## src/rtl/dbg_pkg.sv

```systemverilog
// Shared definitions for the debug-bus scan sequencer.
//   ds_state_e     : sequencer state encoding (DS_IDLE..DS_DONE)
//   REG_*          : region select values carried in chk_addr[19:16]
//   READ_LAT_DEF   : default debug-bus read latency in cycles (1..7)
//   CNT_W_DEF      : default width of the burst word count
//   next_scan_addr : burst address step that never leaves the current region
package dbg_pkg;

  typedef enum logic [2:0] {
    DS_IDLE  = 3'd0,
    DS_ISSUE = 3'd1,
    DS_WAIT  = 3'd2,
    DS_SEND  = 3'd3,
    DS_DONE  = 3'd4
  } ds_state_e;

  localparam logic [3:0] REG_PROBE = 4'h0;
  localparam logic [3:0] REG_RF    = 4'h1;
  localparam logic [3:0] REG_IMU   = 4'h2;
  localparam logic [3:0] REG_DMU   = 4'h3;

  localparam int READ_LAT_DEF = 1;
  localparam int CNT_W_DEF    = 16;

  // Only the low half counts; the upper half is the region select and stays
  // fixed, so a long burst wraps inside its region instead of spilling over.
  function automatic logic [31:0] next_scan_addr(input logic [31:0] addr);
    return {addr[31:16], addr[15:0] + 16'd1};
  endfunction

endpackage

```

## src/rtl/debug_scan_ctrl.sv

```systemverilog
// debug_scan_ctrl: single owner of the core's debug bus (chk_addr/chk_data).
// While idle the manual probe address passes straight through to chk_addr.
// On a command it walks cmd_count consecutive addresses from cmd_base, samples
// chk_data READ_LAT cycles after each address change and streams
// {out_addr, out_data} words over a valid/ready handshake.
//
// Ports
//   clk, rstn             clock, asynchronous active-low reset
//   man_addr              manual probe address, driven onto chk_addr in IDLE
//   cmd_valid/cmd_ready   burst request handshake (ready only in IDLE)
//   cmd_base, cmd_count   first address and number of words (0 = empty burst)
//   cmd_abort             cancel a running burst (ignored in IDLE)
//   chk_addr, chk_data    debug bus address out / read data in
//   out_valid/out_ready   stream handshake
//   out_addr, out_data    streamed word: address and sampled data
//   out_last              final word of the burst, qualified by out_valid
//   busy                  sequencer not in IDLE
//   done, aborted         one-cycle completion / cancellation pulses
module debug_scan_ctrl
  import dbg_pkg::*;
#(
  parameter int READ_LAT = READ_LAT_DEF,  // 1..7
  parameter int CNT_W    = CNT_W_DEF
) (
  input  logic             clk,
  input  logic             rstn,
  input  logic [31:0]      man_addr,
  input  logic             cmd_valid,
  output logic             cmd_ready,
  input  logic [31:0]      cmd_base,
  input  logic [CNT_W-1:0] cmd_count,
  input  logic             cmd_abort,
  output logic [31:0]      chk_addr,
  input  logic [31:0]      chk_data,
  output logic             out_valid,
  input  logic             out_ready,
  output logic [31:0]      out_addr,
  output logic [31:0]      out_data,
  output logic             out_last,
  output logic             busy,
  output logic             done,
  output logic             aborted
);

  // WAIT starts from READ_LAT-1 so that, counting the ISSUE cycle, the sample
  // lands READ_LAT+1 edges after chk_addr changed.
  localparam logic [2:0] LAT_LOAD = 3'(READ_LAT - 1);

  ds_state_e        state_q, state_d;
  logic [31:0]      cur_addr_q, cur_addr_d;
  logic [CNT_W-1:0] remain_q, remain_d;
  logic [2:0]       lat_cnt_q, lat_cnt_d;
  logic [31:0]      out_addr_q, out_addr_d;
  logic [31:0]      out_data_q, out_data_d;
  logic             out_valid_q, out_valid_d;
  logic             out_last_q, out_last_d;
  logic             done_q, done_d;
  logic             aborted_q, aborted_d;

  logic abort_req;
  logic last_word;
  logic lat_zero;

  assign abort_req = cmd_abort && (state_q != DS_IDLE);
  assign last_word = (remain_q == CNT_W'(1));
  assign lat_zero  = (lat_cnt_q == 3'd0);

  // ---------------------------------------------------------------------------
  // FSM: state register
  // ---------------------------------------------------------------------------
  // NOTE: sequential state uses non-blocking assignments so every register
  // samples the pre-edge values regardless of process evaluation order.
  always_ff @(posedge clk or negedge rstn) begin
    if (!rstn) begin
      state_q <= DS_IDLE;
    end else begin
      state_q <= state_d;
    end
  end

  // ---------------------------------------------------------------------------
  // FSM: next state
  // ---------------------------------------------------------------------------
  // NOTE: every combinational output gets a default before the case so no path
  // leaves it unassigned, which would otherwise infer a latch.
  always_comb begin
    state_d = state_q;
    if (abort_req) begin
      // Abort outranks a same-cycle stream handshake: that word is lost.
      state_d = DS_IDLE;
    end else begin
      unique case (state_q)
        DS_IDLE: begin
          if (cmd_valid) begin
            state_d = (cmd_count == '0) ? DS_DONE : DS_ISSUE;
          end
        end
        DS_ISSUE: state_d = DS_WAIT;
        DS_WAIT: begin
          if (lat_zero) state_d = DS_SEND;
        end
        DS_SEND: begin
          if (out_ready) state_d = last_word ? DS_DONE : DS_ISSUE;
        end
        DS_DONE: state_d = DS_IDLE;
        default: state_d = DS_IDLE;
      endcase
    end
  end

  // ---------------------------------------------------------------------------
  // FSM: outputs decoded from the registered state
  // ---------------------------------------------------------------------------
  always_comb begin
    cmd_ready = (state_q == DS_IDLE);
    busy      = (state_q != DS_IDLE);
    // In a burst chk_addr comes from cur_addr_q, so it is glitch-free and
    // stable from ISSUE through SEND.
    chk_addr  = (state_q == DS_IDLE) ? man_addr : cur_addr_q;
  end

  // ---------------------------------------------------------------------------
  // Datapath: address walk, word count, latency counter, output word
  // ---------------------------------------------------------------------------
  always_comb begin
    cur_addr_d  = cur_addr_q;
    remain_d    = remain_q;
    lat_cnt_d   = lat_cnt_q;
    out_addr_d  = out_addr_q;
    out_data_d  = out_data_q;
    out_valid_d = out_valid_q;
    out_last_d  = out_last_q;
    done_d      = 1'b0;
    aborted_d   = 1'b0;

    if (abort_req) begin
      out_valid_d = 1'b0;
      out_last_d  = 1'b0;
      aborted_d   = 1'b1;
    end else begin
      unique case (state_q)
        DS_IDLE: begin
          if (cmd_valid) begin
            cur_addr_d = cmd_base;
            remain_d   = cmd_count;
          end
        end
        DS_ISSUE: lat_cnt_d = LAT_LOAD;
        DS_WAIT: begin
          if (lat_zero) begin
            out_addr_d  = cur_addr_q;
            out_data_d  = chk_data;
            out_valid_d = 1'b1;
            out_last_d  = last_word;
          end else begin
            lat_cnt_d = lat_cnt_q - 3'd1;
          end
        end
        DS_SEND: begin
          // out_* are simply held while the sink stalls.
          if (out_ready) begin
            out_valid_d = 1'b0;
            out_last_d  = 1'b0;
            if (!last_word) begin
              remain_d   = remain_q - CNT_W'(1);
              cur_addr_d = next_scan_addr(cur_addr_q);
            end
          end
        end
        DS_DONE: done_d = 1'b1;
        default: ;
      endcase
    end
  end

  always_ff @(posedge clk or negedge rstn) begin
    if (!rstn) begin
      cur_addr_q  <= '0;
      remain_q    <= '0;
      lat_cnt_q   <= '0;
      out_addr_q  <= '0;
      out_data_q  <= '0;
      out_valid_q <= 1'b0;
      out_last_q  <= 1'b0;
      done_q      <= 1'b0;
      aborted_q   <= 1'b0;
    end else begin
      cur_addr_q  <= cur_addr_d;
      remain_q    <= remain_d;
      lat_cnt_q   <= lat_cnt_d;
      out_addr_q  <= out_addr_d;
      out_data_q  <= out_data_d;
      out_valid_q <= out_valid_d;
      out_last_q  <= out_last_d;
      done_q      <= done_d;
      aborted_q   <= aborted_d;
    end
  end

  assign out_valid = out_valid_q;
  assign out_addr  = out_addr_q;
  assign out_data  = out_data_q;
  assign out_last  = out_last_q;
  // Both pulses are registered, so they appear in the IDLE cycle that follows
  // DONE or the abort; an abort while in DONE therefore suppresses done.
  assign done      = done_q;
  assign aborted   = aborted_q;

endmodule

```

## config.mk

```make
export PLATFORM = ihp-sg13g2
export DESIGN_NAME = debug_scan_ctrl
export DESIGN_NICKNAME = d
export VERILOG_FILES = /design/src/rtl/dbg_pkg.sv /design/src/rtl/debug_scan_ctrl.sv
export SDC_FILE = /design/constraint.sdc
export NUM_CORES = 1
export LEC_CHECK = 0
export BUFFER_PORTS_ARGS = -buffer_cell sg13g2_buf_4
export CAP_MARGIN = 20
export CORE_UTILIZATION = 32
export DETAILED_ROUTE_END_ITERATION = 10
export MAX_ROUTING_LAYER = Metal4
export SYNTH_ARGS = -nofsm -noshare
export SYNTH_HDL_FRONTEND = slang
export SYNTH_SLANG_ARGS = --single-unit
```

## constraint.sdc

```tcl
create_clock -name clk -period 1.3 [get_ports clk]
set_input_delay 0.065 -clock clk [delete_from_list [all_inputs] [get_ports clk]]
set_output_delay 0.065 -clock clk [all_outputs]
set_load 0.1 [all_outputs]
```

==> key figures, run 1 <==
Layout
  – Most frequent cells in the layout: buf_4, dfrbpq_1, o21ai_1
  – Ant. Diodes: 0
  – Fin cells: 1,051
  – Commonest non-fill, non-tap cell in the layout: buf_4
  – Ratio of cells with drive above 1 in the final layout: a little over a third
  – Nets: between 1,000 and 1,500
  – Area Growth Syn to Fin: 67.5%

Floorplan
  – Core footprint: ~0.035 mm2
  – Row count: 49
  – Initial Util: about a third
  – DIE AREA: 0.0493 mm2
  – Taps Inserted: 0
  – Die Wd: 222 um
  – Die Ht: 222 um
  – I/O pin count: 219

STA
  – Final setup viols: 11
  – Tcrit/Tclk final: 102%
  – Max-fanout violation count: 1
  – Clock Skew: about 0.0069 ns
  – Clock period minus worst slack: about 1.3 ns
  – Slew headroom: approximately nine tenths
  – Final WS setup: -0.0314 ns
  – Least-Margin Pin Slew: 0.285 ns
  – Final Max Slew Viols: 0
  – Final Hold Viols: 0
  – Maximum clock rate: 751 MHz
  – RSZ-0062 raised after global routing: true

Critical path
  – CP max FO: 7
  – Slowest-stage cell, CP: dfrbpq_2
  – WP data arrival: between 1.5 and 2 ns
  – CP startpoint kind: register
  – Crit path kind: reg -> reg
  – Required time of the critical path: 1.54 ns
  – Endpoint class of the critical path: register
  – Critical Path Max Stage Delay: around 0.19 ns
  – CP Cell Sequence: buf_1 > and2_1 > nand2_1 > a221oi_1 > buf_2 > nand4_1 > a22oi_1

Global route
  – First-pass GRT wire length: 45,500 um
  – Vias in the first global route: about 6,300
  – Aggregate global-route resource usage: approximately 11%
  – Initial antenna violation count: 0
  – Overflow after GRT: 0
  – Largest net degree at the start of global routing: 17

Outcome
  – Failing checks: max-fanout violations, negative setup slack
  – Status: finished, violations left

Clock tree
  – Clock Latency Late Sink: approximately 0.37 ns
  – TritonCTS buffer count: between 40 and 50
  – Clock Path Buffers: 3
  – CTS H-tree lvls: 5
  – TritonCTS clock tree: built
  – Clock-pin slew on the worst setup and hold paths: 0.02 ns
  – Clock sinks: between 100 and 150
  – Clk root buf: buf_8

Job
  – Max Cap Viol: 0

Pwr
  – Tot Pwr: 26.9 mW
  – Max IR drop VDD: approximately 0.026 V
  – Pleak: around 1200 nW
  – Cell Pwr Density: about 1400 mW/mm2

Drt
  – Total number of vias: between 6,000 and 7,000
  – TritonRoute pass-1 iters: 4
  – DRC viols: 0
  – WL per Instance: slightly below 30 um
  – Routed Antenna Nets: 0
  – Initial drt markers: 330
  – DR vias/cell: 5.77
  – Routed WL: 31,100 um

Synthesis
  – Post-Syn Area: approximately 0.011 mm2
  – Cells after Synth: 611
  – Synthesized Nets: around 730
  – Synth top area cells: dfrbpq_1, mux2_1, o21ai_1, nand2_1, nor2_1
  – Share of the synthesized area in the top cell type: between 50 and 60%
  – Seq/Total Area, Yosys: between 50% and 60%
  – Distinct cells, synth: 32
  – Synth Area per Inst: 18.3 um2
  – #FFs+latches synth: 122
  – Yosys warns: 1
  – Top_reg_cell synth: dfrbpq_1
  – Synth area leader: dfrbpq_1

Placed design
  – Pre-CTS setup slack: 0.00246 ns
  – Cell Count Post-Placement: about 890
  – DPL Wire Length: around 23,000 um
  – IO Port Bufs: between 200 and 250
  – GPL Wtd Cong: a little over 0.6

Min path
  – Hold Path Class: in -> reg
## sequential cells by signal, indices dropped and copies added (netlist names)
signal and flops:
cur_addr_q 32, done 1, remain_q 16, state_q 3
aborted 1, out_last 1, lat_cnt_q 3, out_data 32
out_valid 1, out_addr 32
## stage by stage
stage	setup TNS, ns	hold slack, ns	util (%)	area, um2
6_report	-0.118	0.181	54.2	18700
5_1_grt	-6.28	0.187	54.2	18700
4_1_cts	-0.255	0.170	53.1	18400
3_5_place_dp	0	0.230	42.9	14800
3_3_place_gp	0	0.231	42.9	14800
2_1_floorplan	-1.15	0.121	-	11300
## worst max-delay path, delay by kind of cell, from the launching register on
family | cells | cell delay (ns)
simple gates | 3 | 0.42
compound gates | 2 | 0.28
buf+inv | 2 | 0.32
flops | 1 | 0.19
## kinds of logic (layout without fill, tap and decap cells)
logic type	Yosys count	in the layout	synth area share (%)
AOI/OAI and AO/OA	148	148	13.1
and+or+nand+nor	180	180	14.4
DFF	122	122	53.4
muxes	76	76	12.3
xor gates and xnor gates	1	1	0.130
buffers and inverters	84	524	6.62
## cell usage after synthesis (6+ instances only)
cell type / n
mux2_1: 76
nand2b_1: 6
nand3_1: 27
nand4_1: 6
buf_2: 9
buf_4: 8
buf_1: 28
a21o_1: 8
a22oi_1: 18
inv_1: 32
a21oi_1: 25
buf_8: 7
dfrbpq_1: 122
a221oi_1: 6
and2_1: 15
nand2_1: 38
nor2_1: 37
o21ai_1: 86
nor4_1: 11
nor3_1: 13
## final timing paths
| check | cells past startpoint | slack, ns | endpoint | from |
|---|---|---|---|---|
| max reg2reg | 7 | -0.03 | cur_addr_q[12] | state_q[0] |
| min | 6 | 0.18 | cur_addr_q[1] | out_ready |
| min in group asynchronous | 2 | 0.29 | cur_addr_q[0] | rstn |
| max in group asynchronous | 4 | 0.53 | out_addr[22] | rstn |
| min reg2reg | 2 | 0.30 | remain_q[8] | remain_q[8] |
| max | 7 | -0.03 | cur_addr_q[12] | state_q[0] |
## metal layers
layer | wire length [um] | up-vias | global-route usage (%)
Metal4 | 673 | 0 | 0
Metal2 | 17100 | 2792 | 20.6
Metal3 | 13300 | 140 | 12.7
Metal1 | - | 3134 | -
Metal5 | 0 | - | -
## timing repair
action / CTS / global route
hold buffers: 83 / 0
endpoints found under the setup margin: 42 / 144
pin swaps: 13 / 12
gates resized for setup: 79 / 44
endpoints found under the hold margin: 86 / 0
setup buffers: 8 / 15
## power by group
| group | internal, mW | switching [mW] |
|---|---|---|
| Sequential | 7.45 | 0.723 |
| Combinational | 5.16 | 8.44 |
| Clock | 3.65 | 1.46 |
| Total | 16.3 | 10.6 |
## layout make-up
| type | count | area [um2] |
|---|---|---|
| multi-input combinational | 405 | 4590 |
| clock inverter | 6 | 32.7 |
| clock buffer | 49 | 1500 |
| sequential | 122 | 5980 |
| timing repair buffer | 437 | 6460 |
| fill | 1787 | 15800 |
| inverter | 32 | 176 |
(Power assumes the default switching activity.)
==> run 2: changes to the inputs <==
- BUFFER_PORTS_ARGS: -buffer_cell sg13g2_buf_4 -> -buffer_cell sg13g2_buf_2
- clock period: 1.3 -> 1.2 ns (I/O delays scaled with it)
==> run 2 against run 1 <==
Net effect:
- clock power up 9.0%
- count of clock-buffer cells in the layout rose by 1
- first-iteration DRC count grew 9.4%
- setup slack got worse by 0.17 ns
- via count is 0.54% higher
- utilization fell by 0.12 points
- clock skew decreased by 0.00079 ns
- the run still ends with max-fanout violations, negative setup slack unresolved
- wire length grew 1.5%
==> key figures, run 2 (synthesis results as in run 1) <==
Floorplan
  – Core footprint: 0.0346 mm2
  – Die Ht: 222 um
  – DIE AREA: a little under 0.05 mm2
  – Initial Util: 32.4%
  – I/O pin count: 219
  – Die Wd: approximately 220 um
  – Taps Inserted: 0
  – Row count: 49

Min path
  – Hold Crit Start: out_ready
  – Hold Path Class: in -> reg

Drt
  – WL per Instance: 29.4 um
  – TritonRoute pass-1 iters: 5
  – Total number of vias: around 6,100
  – DR vias/cell: between 5 and 6
  – Routed WL: around 32,000 um
  – WL Metal4: approximately 920 um
  – DRC viols: 0
  – Initial drt markers: about 360
  – Top Layer Used: Metal4
  – Metal3 WL: about 13,000 um
  – Routed Antenna Nets: 0
  – Wl on Metal2: around 17,000 um

Layout
  – Storage element area: ~0.0060 mm2
  – Ratio of cells with drive above 1 in the final layout: between 30% and 40%
  – Most frequent cells in the layout: buf_2, dfrbpq_1, o21ai_1, buf_1, dlygate4sd3_1
  – Layout fillers: 1,777
  – Area Growth Syn to Fin: 67.2%
  – Post-route cell area: about 0.019 mm2
  – Commonest non-fill, non-tap cell in the layout: buf_2
  – Multi-input logic area: between 0.004 and 0.005 mm2
  – Nets: around 1,200
  – Ant. Diodes: 0
  – Layout Utilization: 54.1%

Critical path
  – WP data arrival: 1.34 ns
  – Reg2Reg Setup Slack: -0.13 ns
  – CP startpoint kind: register
  – Most Frequent Cell on Critical Path: buf_16
  – Critical Path Max Stage Delay: approximately 0.2 ns
  – Slowest-stage cell, CP: o21ai_1
  – Required time of the critical path: roughly 1.1 ns
  – Reg-to-reg startpoint: state_q[1]
  – CP max FO: 8
  – Endpoint class of the critical path: primary output
  – Critical path startpoint: state_q[2]
  – CP Cell Sequence: nor3_2 > buf_2 > buf_16 > buf_16 > buf_16 > buf_1 > o21ai_1 > buf_16
  – Crit path kind: reg -> out

STA
  – Least-Margin Pin Slew: approximately 0.26 ns
  – Final Hold Viols: 0
  – Tcrit/Tclk final: 117%
  – Max-fanout violation count: 1
  – Final Max Slew Viols: 0
  – RSZ-0062 raised after global routing: true
  – Clock period minus worst slack: about 1.4 ns
  – Maximum clock rate: 712 MHz
  – Minimum hold slack: around 0.14 ns
  – Slew headroom: around nine tenths
  – Final setup viols: roughly 140
  – Final WS setup: -0.204 ns
  – Clock Skew: between 0.006 and 0.007 ns

Placed design
  – DPL Wire Length: approximately 24,000 um
  – IO Port Bufs: 218
  – Placed Area: roughly 0.015 mm2
  – GPL Wtd Cong: roughly 0.63

Global route
  – Overflow after GRT: 0
  – Aggregate global-route resource usage: between 10% and 20%
  – First-pass GRT wire length: 47,400 um
  – Initial antenna violation count: 0
  – Largest net degree at the start of global routing: 17
  – Vias in the first global route: ~6,600

Job
  – Max Cap Viol: 0

Clock tree
  – Clk root buf: buf_8
  – Clock sinks: approximately 120
  – TritonCTS buffer count: between 40 and 50
  – Clock-pin slew on the worst setup and hold paths: 0.02 ns
  – TritonCTS clock tree: built
  – Clock Latency Late Sink: roughly 0.37 ns
  – CTS H-tree lvls: 5
  – Clock Path Buffers: 3

Pwr
  – Cell Pwr Density: around 1600 mW/mm2
  – Max IR drop VDD: about 0.02 V
  – Pleak: approximately 1200 nW

Outcome
  – Failing checks: max-fanout violations, negative setup slack
  – Status: finished, violations left
run 2: layout make-up:
type,count,area share [%]
clock inverter,6,0.175
timing repair buffer,460,34.4
sequential,122,32.0
clock buffer,50,8.08
multi-input combinational,405,24.4
inverter,32,0.960
run 2: critical path, delay by kind of cell, from the launching register on:
kind	cells	cell delay, ns
and+or+nand+nor	1	0.04
DFF	1	0.19
AOI/OAI and AO/OA	1	0.20
buffers and inverters	6	0.54
run 2: repair_timing:
item / in CTS / in global routing
endpoints found under the hold margin: 86 / 0
resized for setup: 60 / 15
endpoints found under the setup margin: 110 / 148
setup buffers: 21 / 3
pin swaps: 13 / 5
hold buffers: 83 / 0
run 2: power breakdown:
part           total (mW)  switching [mW]  internal (mW)
logic                15.8            9.45           6.40
clock network        5.57            1.60           3.97
registers            8.79           0.717           8.07
total                30.2            11.8           18.4
run 2: metrics by stage:
stage	power, mW	TNS (ns)	setup slack [ns]	std cells
6_report	30.2	-10.65	-0.204	1075
5_1_grt	31.3	-23.09	-0.296	1075
4_1_cts	30.0	-9.05	-0.231	1073
3_5_place_dp	23.5	-1.76	-0.0617	914
3_3_place_gp	23.3	-0.221	-0.0178	912
2_1_floorplan	18.1	-4.73	-0.132	611
run 2: final timing paths:
| kind | endpoint | cells past startpoint |
|---|---|---|
| max | chk_addr[17] | 8 |
| min | state_q[1] | 5 |
| min in group asynchronous | lat_cnt_q[2] | 2 |
| max in group asynchronous | cur_addr_q[19] | 4 |
| min reg2reg | out_last | 2 |
| max reg2reg | cur_addr_q[6] | 9 |
run 2: routing by layer:
| metal | vias to the layer above | track usage (%) |
|---|---|---|
| Metal1 | 3166 | - |
| Metal2 | 2810 | 21.8 |
| Metal3 | 123 | 12.7 |
| Metal4 | 0 | 0.0533 |
| Metal5 | - | - |
